$ cat config.mk
export PLATFORM = ihp-sg13g2
export DESIGN_NAME = ascon_stream_driver
export DESIGN_NICKNAME = d
export VERILOG_FILES = /design/src/rtl/ascon_pack.sv /design/src/rtl/ascon_stream_router.sv /design/src/rtl/ascon_stream_driver.sv
export SDC_FILE = /design/constraint.sdc
export NUM_CORES = 1
export LEC_CHECK = 0
export ABC_AREA = 1
export BUFFER_PORTS_ARGS = -buffer_cell sg13g2_buf_2
export CORE_MARGIN = 20
export CORE_UTILIZATION = 32
export CTS_BUF_LIST = sg13g2_buf_16
export CTS_CLUSTER_DIAMETER = 30
export DETAILED_ROUTE_END_ITERATION = 7
export GPL_TIMING_DRIVEN = 1
export PLACE_DENSITY = 0.63
export SLEW_MARGIN = 25
export SYNTH_ARGS = -nofsm -noshare
export SYNTH_HDL_FRONTEND = slang
export SYNTH_SLANG_ARGS = --single-unit
$ cat constraint.sdc
create_clock -name clk -period 2.4 [get_ports clk]
set_input_delay 0.48 -clock clk [delete_from_list [all_inputs] [get_ports clk]]
set_output_delay 0.48 -clock clk [all_outputs]
set_load 0.005 [all_outputs]
$ cat src/rtl/ascon_pack.sv
// Shared types for the ASCON stream driver: word types and the driver FSM state encoding.
package ascon_pack;

  localparam int unsigned BLOCK_WIDTH = 64;

  typedef logic [63:0]  u64_t;
  typedef logic [127:0] u128_t;

  typedef enum logic [2:0] {
    StIdle,
    StStart,
    StRun,
    StWaitTag,
    StDone
  } driver_state_e;

endpackage

$ cat src/rtl/ascon_stream_router.sv
// Combinational AD/PT phase select: steers the single input stream into the AD or PT FIFO.
module ascon_stream_router #(
  parameter int unsigned DataAddrWidth = 7
) (
  input  logic                     run_i,
  input  logic [DataAddrWidth-1:0] ad_cnt_i,
  input  logic [DataAddrWidth-1:0] ad_size_i,
  input  logic [DataAddrWidth-1:0] pt_cnt_i,
  input  logic [DataAddrWidth-1:0] pt_size_i,
  input  logic                     s_valid_i,
  input  logic                     ad_full_i,
  input  logic                     pt_full_i,
  output logic                     s_ready_o,
  output logic                     ad_push_o,
  output logic                     pt_push_o
);

  logic ad_phase;
  logic pt_phase;

  // AD strictly precedes PT; a word only ever lands in one FIFO.
  assign ad_phase  = run_i && (ad_cnt_i < ad_size_i);
  assign pt_phase  = run_i && !ad_phase && (pt_cnt_i < pt_size_i);

  assign s_ready_o = (ad_phase && !ad_full_i) || (pt_phase && !pt_full_i);
  assign ad_push_o = s_valid_i && s_ready_o && ad_phase;
  assign pt_push_o = s_valid_i && s_ready_o && pt_phase;

endmodule

$ cat src/rtl/ascon_stream_driver.sv
// Host-side driver for the ASCON AEAD wrapper FIFO interface.
// Optional watchdog abort enabled by defining ASCON_STREAM_DRIVER_TIMEOUT_EN.
module ascon_stream_driver
  import ascon_pack::*;
#(
  parameter int unsigned DataAddrWidth = 7,
  parameter int unsigned BlockWidth    = BLOCK_WIDTH,
  parameter int unsigned TimeoutCycles = 65535
) (
  input  logic                     clk,
  input  logic                     rst,
  input  logic [DataAddrWidth-1:0] ad_size_i,
  input  logic [DataAddrWidth-1:0] pt_size_i,
  input  logic                     go_i,
  output logic                     busy_o,
  output logic                     done_o,
  output logic                     err_o,
  output u128_t                    tag_o,
  input  logic                     s_valid_i,
  output logic                     s_ready_o,
  input  logic [BlockWidth-1:0]    s_data_i,
  output logic                     m_valid_o,
  input  logic                     m_ready_i,
  output logic [BlockWidth-1:0]    m_data_o,
  output logic                     start_o,
  input  logic                     ready_i,
  input  logic                     tag_valid_i,
  input  u128_t                    tag_i,
  output logic                     ad_push_o,
  output logic [BlockWidth-1:0]    ad_o,
  input  logic                     ad_full_i,
  output logic                     pt_push_o,
  output logic [BlockWidth-1:0]    pt_o,
  input  logic                     pt_full_i,
  output logic                     ct_pop_o,
  input  logic [BlockWidth-1:0]    ct_i,
  input  logic                     ct_empty_i
);

  driver_state_e state_q, state_d;
  logic [DataAddrWidth-1:0] ad_size_q, ad_size_d;
  logic [DataAddrWidth-1:0] pt_size_q, pt_size_d;
  logic [DataAddrWidth-1:0] ad_cnt_q, ad_cnt_d;
  logic [DataAddrWidth-1:0] pt_cnt_q, pt_cnt_d;
  logic [DataAddrWidth-1:0] ct_cnt_q, ct_cnt_d;
  u128_t tag_q, tag_d;
  logic  cap_q, cap_d;
  logic  start_q, start_d;

  logic in_run;
  logic in_active;
  logic cap_now;
  logic ad_push;
  logic pt_push;
  logic ct_pop;
  logic ct_valid;

  assign in_run    = (state_q == StRun);
  assign in_active = (state_q == StStart) || in_run || (state_q == StWaitTag);
  assign cap_now   = in_active && tag_valid_i && !cap_q;

  ascon_stream_router #(
    .DataAddrWidth(DataAddrWidth)
  ) u_router (
    .run_i     (in_run),
    .ad_cnt_i  (ad_cnt_q),
    .ad_size_i (ad_size_q),
    .pt_cnt_i  (pt_cnt_q),
    .pt_size_i (pt_size_q),
    .s_valid_i (s_valid_i),
    .ad_full_i (ad_full_i),
    .pt_full_i (pt_full_i),
    .s_ready_o (s_ready_o),
    .ad_push_o (ad_push),
    .pt_push_o (pt_push)
  );

  // CT drain runs alongside the feed; it stops once pt_size words have left.
  assign ct_valid  = in_run && !ct_empty_i && (ct_cnt_q < pt_size_q);
  assign ct_pop    = ct_valid && m_ready_i;

  assign ad_push_o = ad_push;
  assign pt_push_o = pt_push;
  assign ad_o      = s_data_i;
  assign pt_o      = s_data_i;
  assign m_valid_o = ct_valid;
  assign m_data_o  = ct_i;
  assign ct_pop_o  = ct_pop;
  assign start_o   = start_q;
  assign busy_o    = in_active;
  assign done_o    = (state_q == StDone);
  assign tag_o     = tag_q;

`ifdef ASCON_STREAM_DRIVER_TIMEOUT_EN
  logic [31:0] wd_q, wd_d;
  logic        err_q, err_d;
  logic        activity;

  assign activity = ad_push || pt_push || ct_pop || cap_now;
  assign err_o    = err_q;
`else
  assign err_o    = 1'b0;
`endif

  always_comb begin
    state_d   = state_q;
    ad_size_d = ad_size_q;
    pt_size_d = pt_size_q;
    ad_cnt_d  = ad_cnt_q;
    pt_cnt_d  = pt_cnt_q;
    ct_cnt_d  = ct_cnt_q;
    tag_d     = tag_q;
    cap_d     = cap_q;
    start_d   = 1'b0;
`ifdef ASCON_STREAM_DRIVER_TIMEOUT_EN
    wd_d      = wd_q;
    err_d     = err_q;
`endif

    unique case (state_q)
      StIdle: begin
        if (go_i) begin
          ad_size_d = ad_size_i;
          pt_size_d = pt_size_i;
          ad_cnt_d  = '0;
          pt_cnt_d  = '0;
          ct_cnt_d  = '0;
          cap_d     = 1'b0;
`ifdef ASCON_STREAM_DRIVER_TIMEOUT_EN
          err_d     = 1'b0;
          wd_d      = '0;
`endif
          state_d   = StStart;
        end
      end
      StStart: begin
        if (ready_i) begin
          start_d = 1'b1;
          state_d = StRun;
        end
      end
      StRun: begin
        if (ad_push) ad_cnt_d = ad_cnt_q + 1'b1;
        if (pt_push) pt_cnt_d = pt_cnt_q + 1'b1;
        if (ct_pop)  ct_cnt_d = ct_cnt_q + 1'b1;
        if ((ad_cnt_q == ad_size_q) && (pt_cnt_q == pt_size_q) && (ct_cnt_q == pt_size_q)) begin
          state_d = StWaitTag;
        end
      end
      StWaitTag: begin
        if (cap_q || cap_now) state_d = StDone;
      end
      StDone: begin
        state_d = StIdle;
      end
      default: begin
        state_d = StIdle;
      end
    endcase

    // The wrapper may raise tag_valid before the last CT word drains.
    if (cap_now) begin
      tag_d = tag_i;
      cap_d = 1'b1;
    end

`ifdef ASCON_STREAM_DRIVER_TIMEOUT_EN
    if (in_active) begin
      if (activity) begin
        wd_d = '0;
      end else if (wd_q + 32'd1 >= TimeoutCycles) begin
        wd_d    = '0;
        err_d   = 1'b1;
        start_d = 1'b0;
        state_d = StIdle;
      end else begin
        wd_d = wd_q + 32'd1;
      end
    end
`endif
  end

  always_ff @(posedge clk) begin
    if (rst) begin
      state_q   <= StIdle;
      ad_size_q <= '0;
      pt_size_q <= '0;
      ad_cnt_q  <= '0;
      pt_cnt_q  <= '0;
      ct_cnt_q  <= '0;
      tag_q     <= '0;
      cap_q     <= 1'b0;
      start_q   <= 1'b0;
`ifdef ASCON_STREAM_DRIVER_TIMEOUT_EN
      wd_q      <= '0;
      err_q     <= 1'b0;
`endif
    end else begin
      state_q   <= state_d;
      ad_size_q <= ad_size_d;
      pt_size_q <= pt_size_d;
      ad_cnt_q  <= ad_cnt_d;
      pt_cnt_q  <= pt_cnt_d;
      ct_cnt_q  <= ct_cnt_d;
      tag_q     <= tag_d;
      cap_q     <= cap_d;
      start_q   <= start_d;
`ifdef ASCON_STREAM_DRIVER_TIMEOUT_EN
      wd_q      <= wd_d;
      err_q     <= err_d;
`endif
    end
  end

endmodule

==> run_results.csv, run 1 <==
group,metric,value,unit
status,run_status,"finished, violations left",
status,violations,"fanout limit",
synthesis,ys_seq_area_share,52.3,%
global_route,gr-total-overflow,0,
synthesis,synthDistinctLibCells,26,
global_route,use_metal3,12.9,%
global_route,top_usage_layer,"Metal2",
setup_path,cp_cell_sequence,"nor2_2 > inv_2 > nor2_2 > inv_4 > a21oi_1 > nand3_1 > nand2_2 > nand3_1 > inv_1 > buf_2",
power,p_leak,1820,nW
placement,gp_congestion,0.604,
placement,port_buffers,287,
timing,max_clock_freq,497,MHz
synthesis,synth_top_cell_area_share,52.3,%
die,core_area,47700,um^2
clock_tree,clkLatencyLatePin,300,ps
timing,fin_worst_skew,25.3,ps
layout,fin_area,20800,um^2
placement,hpwl,32600,um
synthesis,synth_top_area_cell,"dfrbpq_1",
setup_path,cp_data_required_time,1920,ps
die,rows,57,
setup_path,crit_path_start_kind,"flop",
timing,setup-tns-final,0,ps
timing,drv_fanout,1,
clock_tree,cts_root_buf,"buf_16",
drt,wirelength,40000,um
global_route,grt_pass1_vias,8129,
clock_tree,clk_path_buf_depth,3,
timing,setup_viol,0,
drt,drt_pass1_iterations,4,
synthesis,ys_ff_latch,168,
placement,place_area,18500,um^2
global_route,use_metal4,0.240,%
layout,drive_above_1_share,25.6,%
synthesis,syn_area,15700,um^2
synthesis,synth_common_cells,"buf_1, inv_1, dfrbpq_1, a21oi_1, o21ai_1",
clock_tree,path_clk_slew,20,ps
power,power.density,590,nW/um^2
global_route,track_usage,7.50,%
global_route,grt_start_max_net_pins,17,
timing,maxSlewViolCount,0,
layout,final_nets,1767,
global_route,antenna_found_initial,0,
setup_path,crit_path_end_kind,"primary output",
die,die_height,262,um
die,die-area,68500,um^2
global_route,use_metal2,17.1,%
layout,nFillCells,2909,
clock_tree,cts_setup_buffers,0,
drt,drt_iter0_drc,360,
drt,post-route-drc-count,0,
die,tap_cells,0,
power,peakVddDrop,10.3,mV
setup_path,crit_family,"simple AND/OR/NAND/NOR gates",
flow_run,cap_violations,0,
clock_tree,htree_levels,5,
timing,worst_pin_slew,535,ps
setup_path,crit_type,"reg -> out",
drt,via_count,7745,
synthesis,yosysWarningCount,1,
synthesis,synth-main-ff-cell,"dfrbpq_1",
setup_path,worst-path-buf-inv,4,
die,start_util,33.0,%
synthesis,yosysMostFrequentCell,"buf_1",
synthesis,synthTopCellsByArea,"dfrbpq_1, buf_1, a21oi_1",
clock_tree,postCtsHoldBufs,0,
drt,viasPerCell,5.19,
timing,relSlewSlack,78.7,%
layout,antenna_cells,0,
drt,ant_nets,0,
setup_path,path_max_fanout,8,
timing,period_share,83.9,%
drt,wl_per_cell,26.8,um
global_route,grt_pass1_wl,58000,um
synthesis,synth.avg_cell_area,13.9,um^2
setup_path,crit_path_top_delay_cell,"dfrbpq_1",
timing,hold_viol_final,0,
clock_tree,cts_sinks,168,
layout,area_growth,32.1,%
clock_tree,numCtsBuffers,49,
worst_hold_path,hold_class,"reg -> reg",
timing,rsz0062_at_grt,"no",
clock_tree,cts_resized,0,
timing,finalCriticalPeriod,2010,ps
clock_tree,tritoncts,"built",
setup_path,crit_path_max_incr_delay,210,ps
synthesis,synthesis.instances,1129,
die,die_w,262,um
die,io_pins,609,
setup_path,crit_arrival,1530,ps
[cell type report]
cell class | count | area [um^2] | share of cell area (%)
Sequential cell | 168 | 8230 | 39.6
Multi-Input combinational cell | 517 | 4600 | 22.1
Timing Repair Buffer | 387 | 3360 | 16.2
Clock buffer | 49 | 2220 | 10.7
Tie cell | 169 | 1230 | 5.91
Inverter | 195 | 1090 | 5.24
Clock inverter | 8 | 43.5 | 0.210
[sequential cells by signal, indices dropped and copies added, names as in the netlist]
name / flops
ad_size_q: 7
ct_cnt_q: 7
cap_q: 1
start_o: 1
tag_o: 128
ad_cnt_q: 7
state_q: 3
pt_cnt_q: 7
pt_size_q: 7
[worst paths after layout]
| path | slack (ps) | cells after the start | endpoint | from |
|---|---|---|---|---|
| setup / recovery | 390 | 10 | ad_push_o | state_q[0] |
| hold / removal | 280 | 2 | tag_o[100] | tag_o[100] |
| setup reg to reg | 440 | 10 | tag_o[53] | state_q[1] |
| hold reg to reg | 280 | 2 | tag_o[100] | tag_o[100] |
[through the flow]
stage          util (%)  cells  hold slack [ps]  total power, mW  worst slack (ps)
5_1_grt            43.6   1493              254             12.9              92.4
4_1_cts            43.6   1493              285             12.4               339
6_report           43.6   1493              281             12.3               386
3_5_place_dp       38.8   1436              278             8.20               279
3_3_place_gp       38.8   1434              274             8.13               565
2_1_floorplan         -   1296              270             6.97              1040
[report_power, final]
group          internal, mW  total [mW]  switching [mW]
Sequential             5.06        5.38           0.326
Combinational          1.20        2.78            1.57
Clock                  2.97        4.09            1.13
Total                  9.22        12.3            3.03
[worst reg2reg max path: cells and delay by family, from the launching register on]
| family | cells | stage delay [ps] |
|---|---|---|
| buffers and inverters | 5 | 760 |
| AND/OR/NAND/NOR | 2 | 560 |
| AO/OA/AOI/OAI | 3 | 300 |
| flip-flops | 1 | 190 |
[cell families (layout without fill, tap and decap cells)]
group                  count (synthesis)  count (layout)  synth area share, %
AOI/OAI and AO/OA                    329             329                 19.0
buffers and inverters                442             639                 18.3
DFF                                  168             168                 52.3
other                                  2             169               0.0923
and+or+nand+nor                      188             188                 10.2
[metal layers]
metal	vias up	wire length (um)	part of all wire, %
Metal5	-	239	0.60
Metal4	4	853	2.1
Metal3	162	18700	47
Metal2	3506	20200	51
Metal1	4073	-	-
[cells in the final DEF, fill, tap and decap left out]
| master | count |
|---|---|
| a21oi_1 | 167 |
| a22oi_1 | 5 |
| and2_1 | 1 |
| and3_1 | 1 |
| buf_1 | 93 |
| buf_16 | 49 |
| buf_2 | 291 |
| buf_4 | 3 |
| dfrbpq_1 | 168 |
| inv_1 | 190 |
| inv_2 | 12 |
| inv_4 | 1 |
| nand2_1 | 80 |
| nand2_2 | 7 |
| nand2b_1 | 2 |
| nand2b_2 | 1 |
| nand3_1 | 27 |
| nand3b_1 | 2 |
| nand4_1 | 4 |
| nor2_1 | 31 |
| nor2_2 | 3 |
| nor2b_1 | 3 |
| nor2b_2 | 15 |
| nor3_1 | 8 |
| nor4_1 | 2 |
| o21ai_1 | 157 |
| or2_1 | 1 |
| tiehi | 168 |
| tielo | 1 |
(Power assumes the default switching activity.)
==> inputs of run 2 (changes only) <==
--- a/config.mk
+++ b/config.mk
@@ -5,7 +5,7 @@
 export SDC_FILE = /design/constraint.sdc
 export NUM_CORES = 1
 export LEC_CHECK = 0
-export ABC_AREA = 1
+export ABC_AREA = 0
 export BUFFER_PORTS_ARGS = -buffer_cell sg13g2_buf_2
 export CORE_MARGIN = 20
 export CORE_UTILIZATION = 32
@@ -13,7 +13,7 @@
 export CTS_CLUSTER_DIAMETER = 30
 export DETAILED_ROUTE_END_ITERATION = 7
 export GPL_TIMING_DRIVEN = 1
-export PLACE_DENSITY = 0.63
+export PLACE_DENSITY = 0.66
 export SLEW_MARGIN = 25
 export SYNTH_ARGS = -nofsm -noshare
 export SYNTH_HDL_FRONTEND = slang
==> constraint.sdc (replaced) <==
create_clock -name clk -period 1.8 [get_ports clk]
set_input_delay 0.36 -clock clk [delete_from_list [all_inputs] [get_ports clk]]
set_output_delay 0.36 -clock clk [all_outputs]
set_load 0.005 [all_outputs]
==> run 2 against run 1 <==
  * The run still ends with fanout limit unresolved
  * Via count up 1.6%
  * Utilization shrank 0.67 points
  * Flip-flop and latch count stayed put
  * Cell count is 1.5% lower
  * Critical path type unchanged
  * Power fell by 3.9%
  * Hold slack got worse by 39 ps
  * Clock-buffer cell count unchanged
  * First-iteration DRC count is 4.7% lower
  * Clock power increased by 35%
  * Register-to-register slack got worse by 240 ps
  * Largest power group is now the clock network
==> run_results.csv, run 2 <==
group,metric,value,unit
synthesis,ys_seq_area_share,51.7,%
layout,largest_reg_flops,128,
timing,setup-tns-final,0,ps
synthesis,synth.avg_cell_area,14.4,um^2
power,peakVddDrop,12.2,mV
timing,max_clock_freq,581,MHz
worst_hold_path,hold_class,"in -> reg",
global_route,track_usage,7.98,%
status,run_status,"finished, violations left",
placement,place_area,18400,um^2
timing,worst_pin_slew,355,ps
clock_tree,htree_levels,5,
die,die_w,263,um
synthesis,synth-main-ff-cell,"dfrbpq_1",
layout,instances_no_fill,1471,
clock_tree,clkLatencyLatePin,290,ps
placement,gp_congestion,0.602,
clock_tree,postCtsHoldBufs,0,
die,start_util,32.6,%
die,rows,58,
synthesis,syn_area,15900,um^2
synthesis,synthesis.instances,1107,
clock_tree,tritoncts,"built",
synthesis,synthDistinctLibCells,32,
clock_tree,cts_root_buf,"buf_16",
timing,relSlewSlack,85.9,%
drt,dr_wl_metal4,818,um
timing,hold-worst-slack,241,ps
drt,metal2_length,20200,um
placement,placed_cells,1393,
power,total_power,11.8,mW
synthesis,synth_common_cells,"nand2_1, buf_1, dfrbpq_1, a21oi_1, o21ai_1",
drt,viasPerCell,5.35,
timing,setup_viol,0,
global_route,grt_pass1_vias,8468,
layout,area_growth,31.6,%
timing,hold_viol_final,0,
timing,finalCriticalPeriod,1720,ps
power,p_leak,1860,nW
layout,final_cell_mix,"nand2_1, buf_2, tiehi",
setup_path,cp_data_required_time,1440,ps
placement,hpwl,34100,um
placement,port_buffers,287,
drt,metal3_wirelength,21400,um
setup_path,path_max_fanout,6,
clock_tree,cts_sinks,168,
synthesis,yosysMostFrequentCell,"nand2_1",
timing,period_share,95.6,%
drt,ant_nets,0,
global_route,antenna_found_initial,0,
global_route,gr-total-overflow,0,
die,tap_cells,0,
drt,wl_per_cell,28.8,um
layout,final_util,42.9,%
timing,setup_ws,78.6,ps
die,io_pins,609,
placement,post-place-ws,156,ps
layout,final_nets,1745,
flow_run,cap_violations,0,
power,power.density,563,nW/um^2
timing,maxSlewViolCount,0,
clock_tree,numCtsBuffers,49,
clock_tree,clk_path_buf_depth,3,
drt,drt_pass1_iterations,4,
synthesis,synth_top_area_cell,"dfrbpq_1",
drt,wirelength,42400,um
setup_path,crit_arrival,1360,ps
layout,nFillCells,3052,
synthesis,synth_top_cell_area_share,51.7,%
synthesis,ys_ff_latch,168,
die,die-area,69200,um^2
global_route,grt_pass1_wl,62500,um
layout,final_common_cell,"nand2_1",
worst_hold_path,holdPathStages,3,
setup_path,crit_type,"reg -> out",
drt,post-route-drc-count,0,
setup_path,reg2regPathDepth,10,
setup_path,crit_path_end_kind,"primary output",
timing,rsz0062_at_grt,"yes",
drt,via_count,7872,
clock_tree,path_clk_slew,20,ps
die,core_area,48800,um^2
timing,drv_fanout,1,
timing,fin_worst_skew,5.41,ps
drt,drt_iter0_drc,343,
layout,ff_latch_area,8250,um^2
die,die_height,263,um
layout,fin_area,20900,um^2
global_route,grt_start_max_net_pins,17,
layout,antenna_cells,0,
layout,drive_above_1_share,25.4,%
synthesis,yosysWarningCount,1,
status,violations,"fanout limit",
synthesis,synthTopCellsByArea,"dfrbpq_1, nand2_1, buf_1",
layout,multi_input_area,5530,um^2
setup_path,crit_path_start_kind,"flop",
-- run 2: path summary, 6_finish.rpt --
kind	startpoint	endpoint	slack [ps]
setup / recovery	pt_size_q[6]	s_ready_o	80
hold / removal	pt_size_i[1]	pt_size_q[1]	240
setup reg to reg	pt_size_q[4]	pt_cnt_q[4]	200
hold reg to reg	tag_o[109]	tag_o[109]	290
-- run 2: what timing repair did --
action / 4_1_cts / 5_1_grt
resized for setup: 3 / 18
pin swaps: 6 / 12
setup buffers: 7 / 14
setup endpoints to repair: 4 / 5
-- run 2: critical path: stages, from the launching register on --
cell,delay [ps]
dfrbpq_2,200
buf_8,90
and2_1,70
o21ai_1,100
nand4_1,120
buf_2,110
or2_1,120
a21oi_2,70
a21o_1,90
inv_1,30
buf_2,70
-- run 2: layer usage --
metal	share of wire (%)	global-route usage, %	vias up
Metal1	-	-	4090
Metal3	50	14.5	145
Metal5	0.0071	0	-
Metal2	48	17.5	3635
Metal4	1.9	0.182	2
-- run 2: area by class of cell --
class                   instances  share of cell area [%]
repair buffers                408                    16.9
multi-input cells             647                    26.4
inverters                      22                   0.572
clock buffers                  49                    10.6
clock inverters                 8                   0.208
tie cells                     169                    5.86
flip-flops and latches        168                    39.4
-- run 2: logic make-up after synthesis --
group                  share of synthesized area [%]
muxes                                          0.684
and+or+nand+nor                                 21.2
other                                         0.0912
DFF                                             51.7
AOI/OAI and AO/OA                               12.6
buffers and inverters                           13.7
-- run 2: report_power, final --
group	switching (mW)	internal [mW]
combinational	0.495	0.372
clock	1.55	3.96
sequential	0.0791	5.33
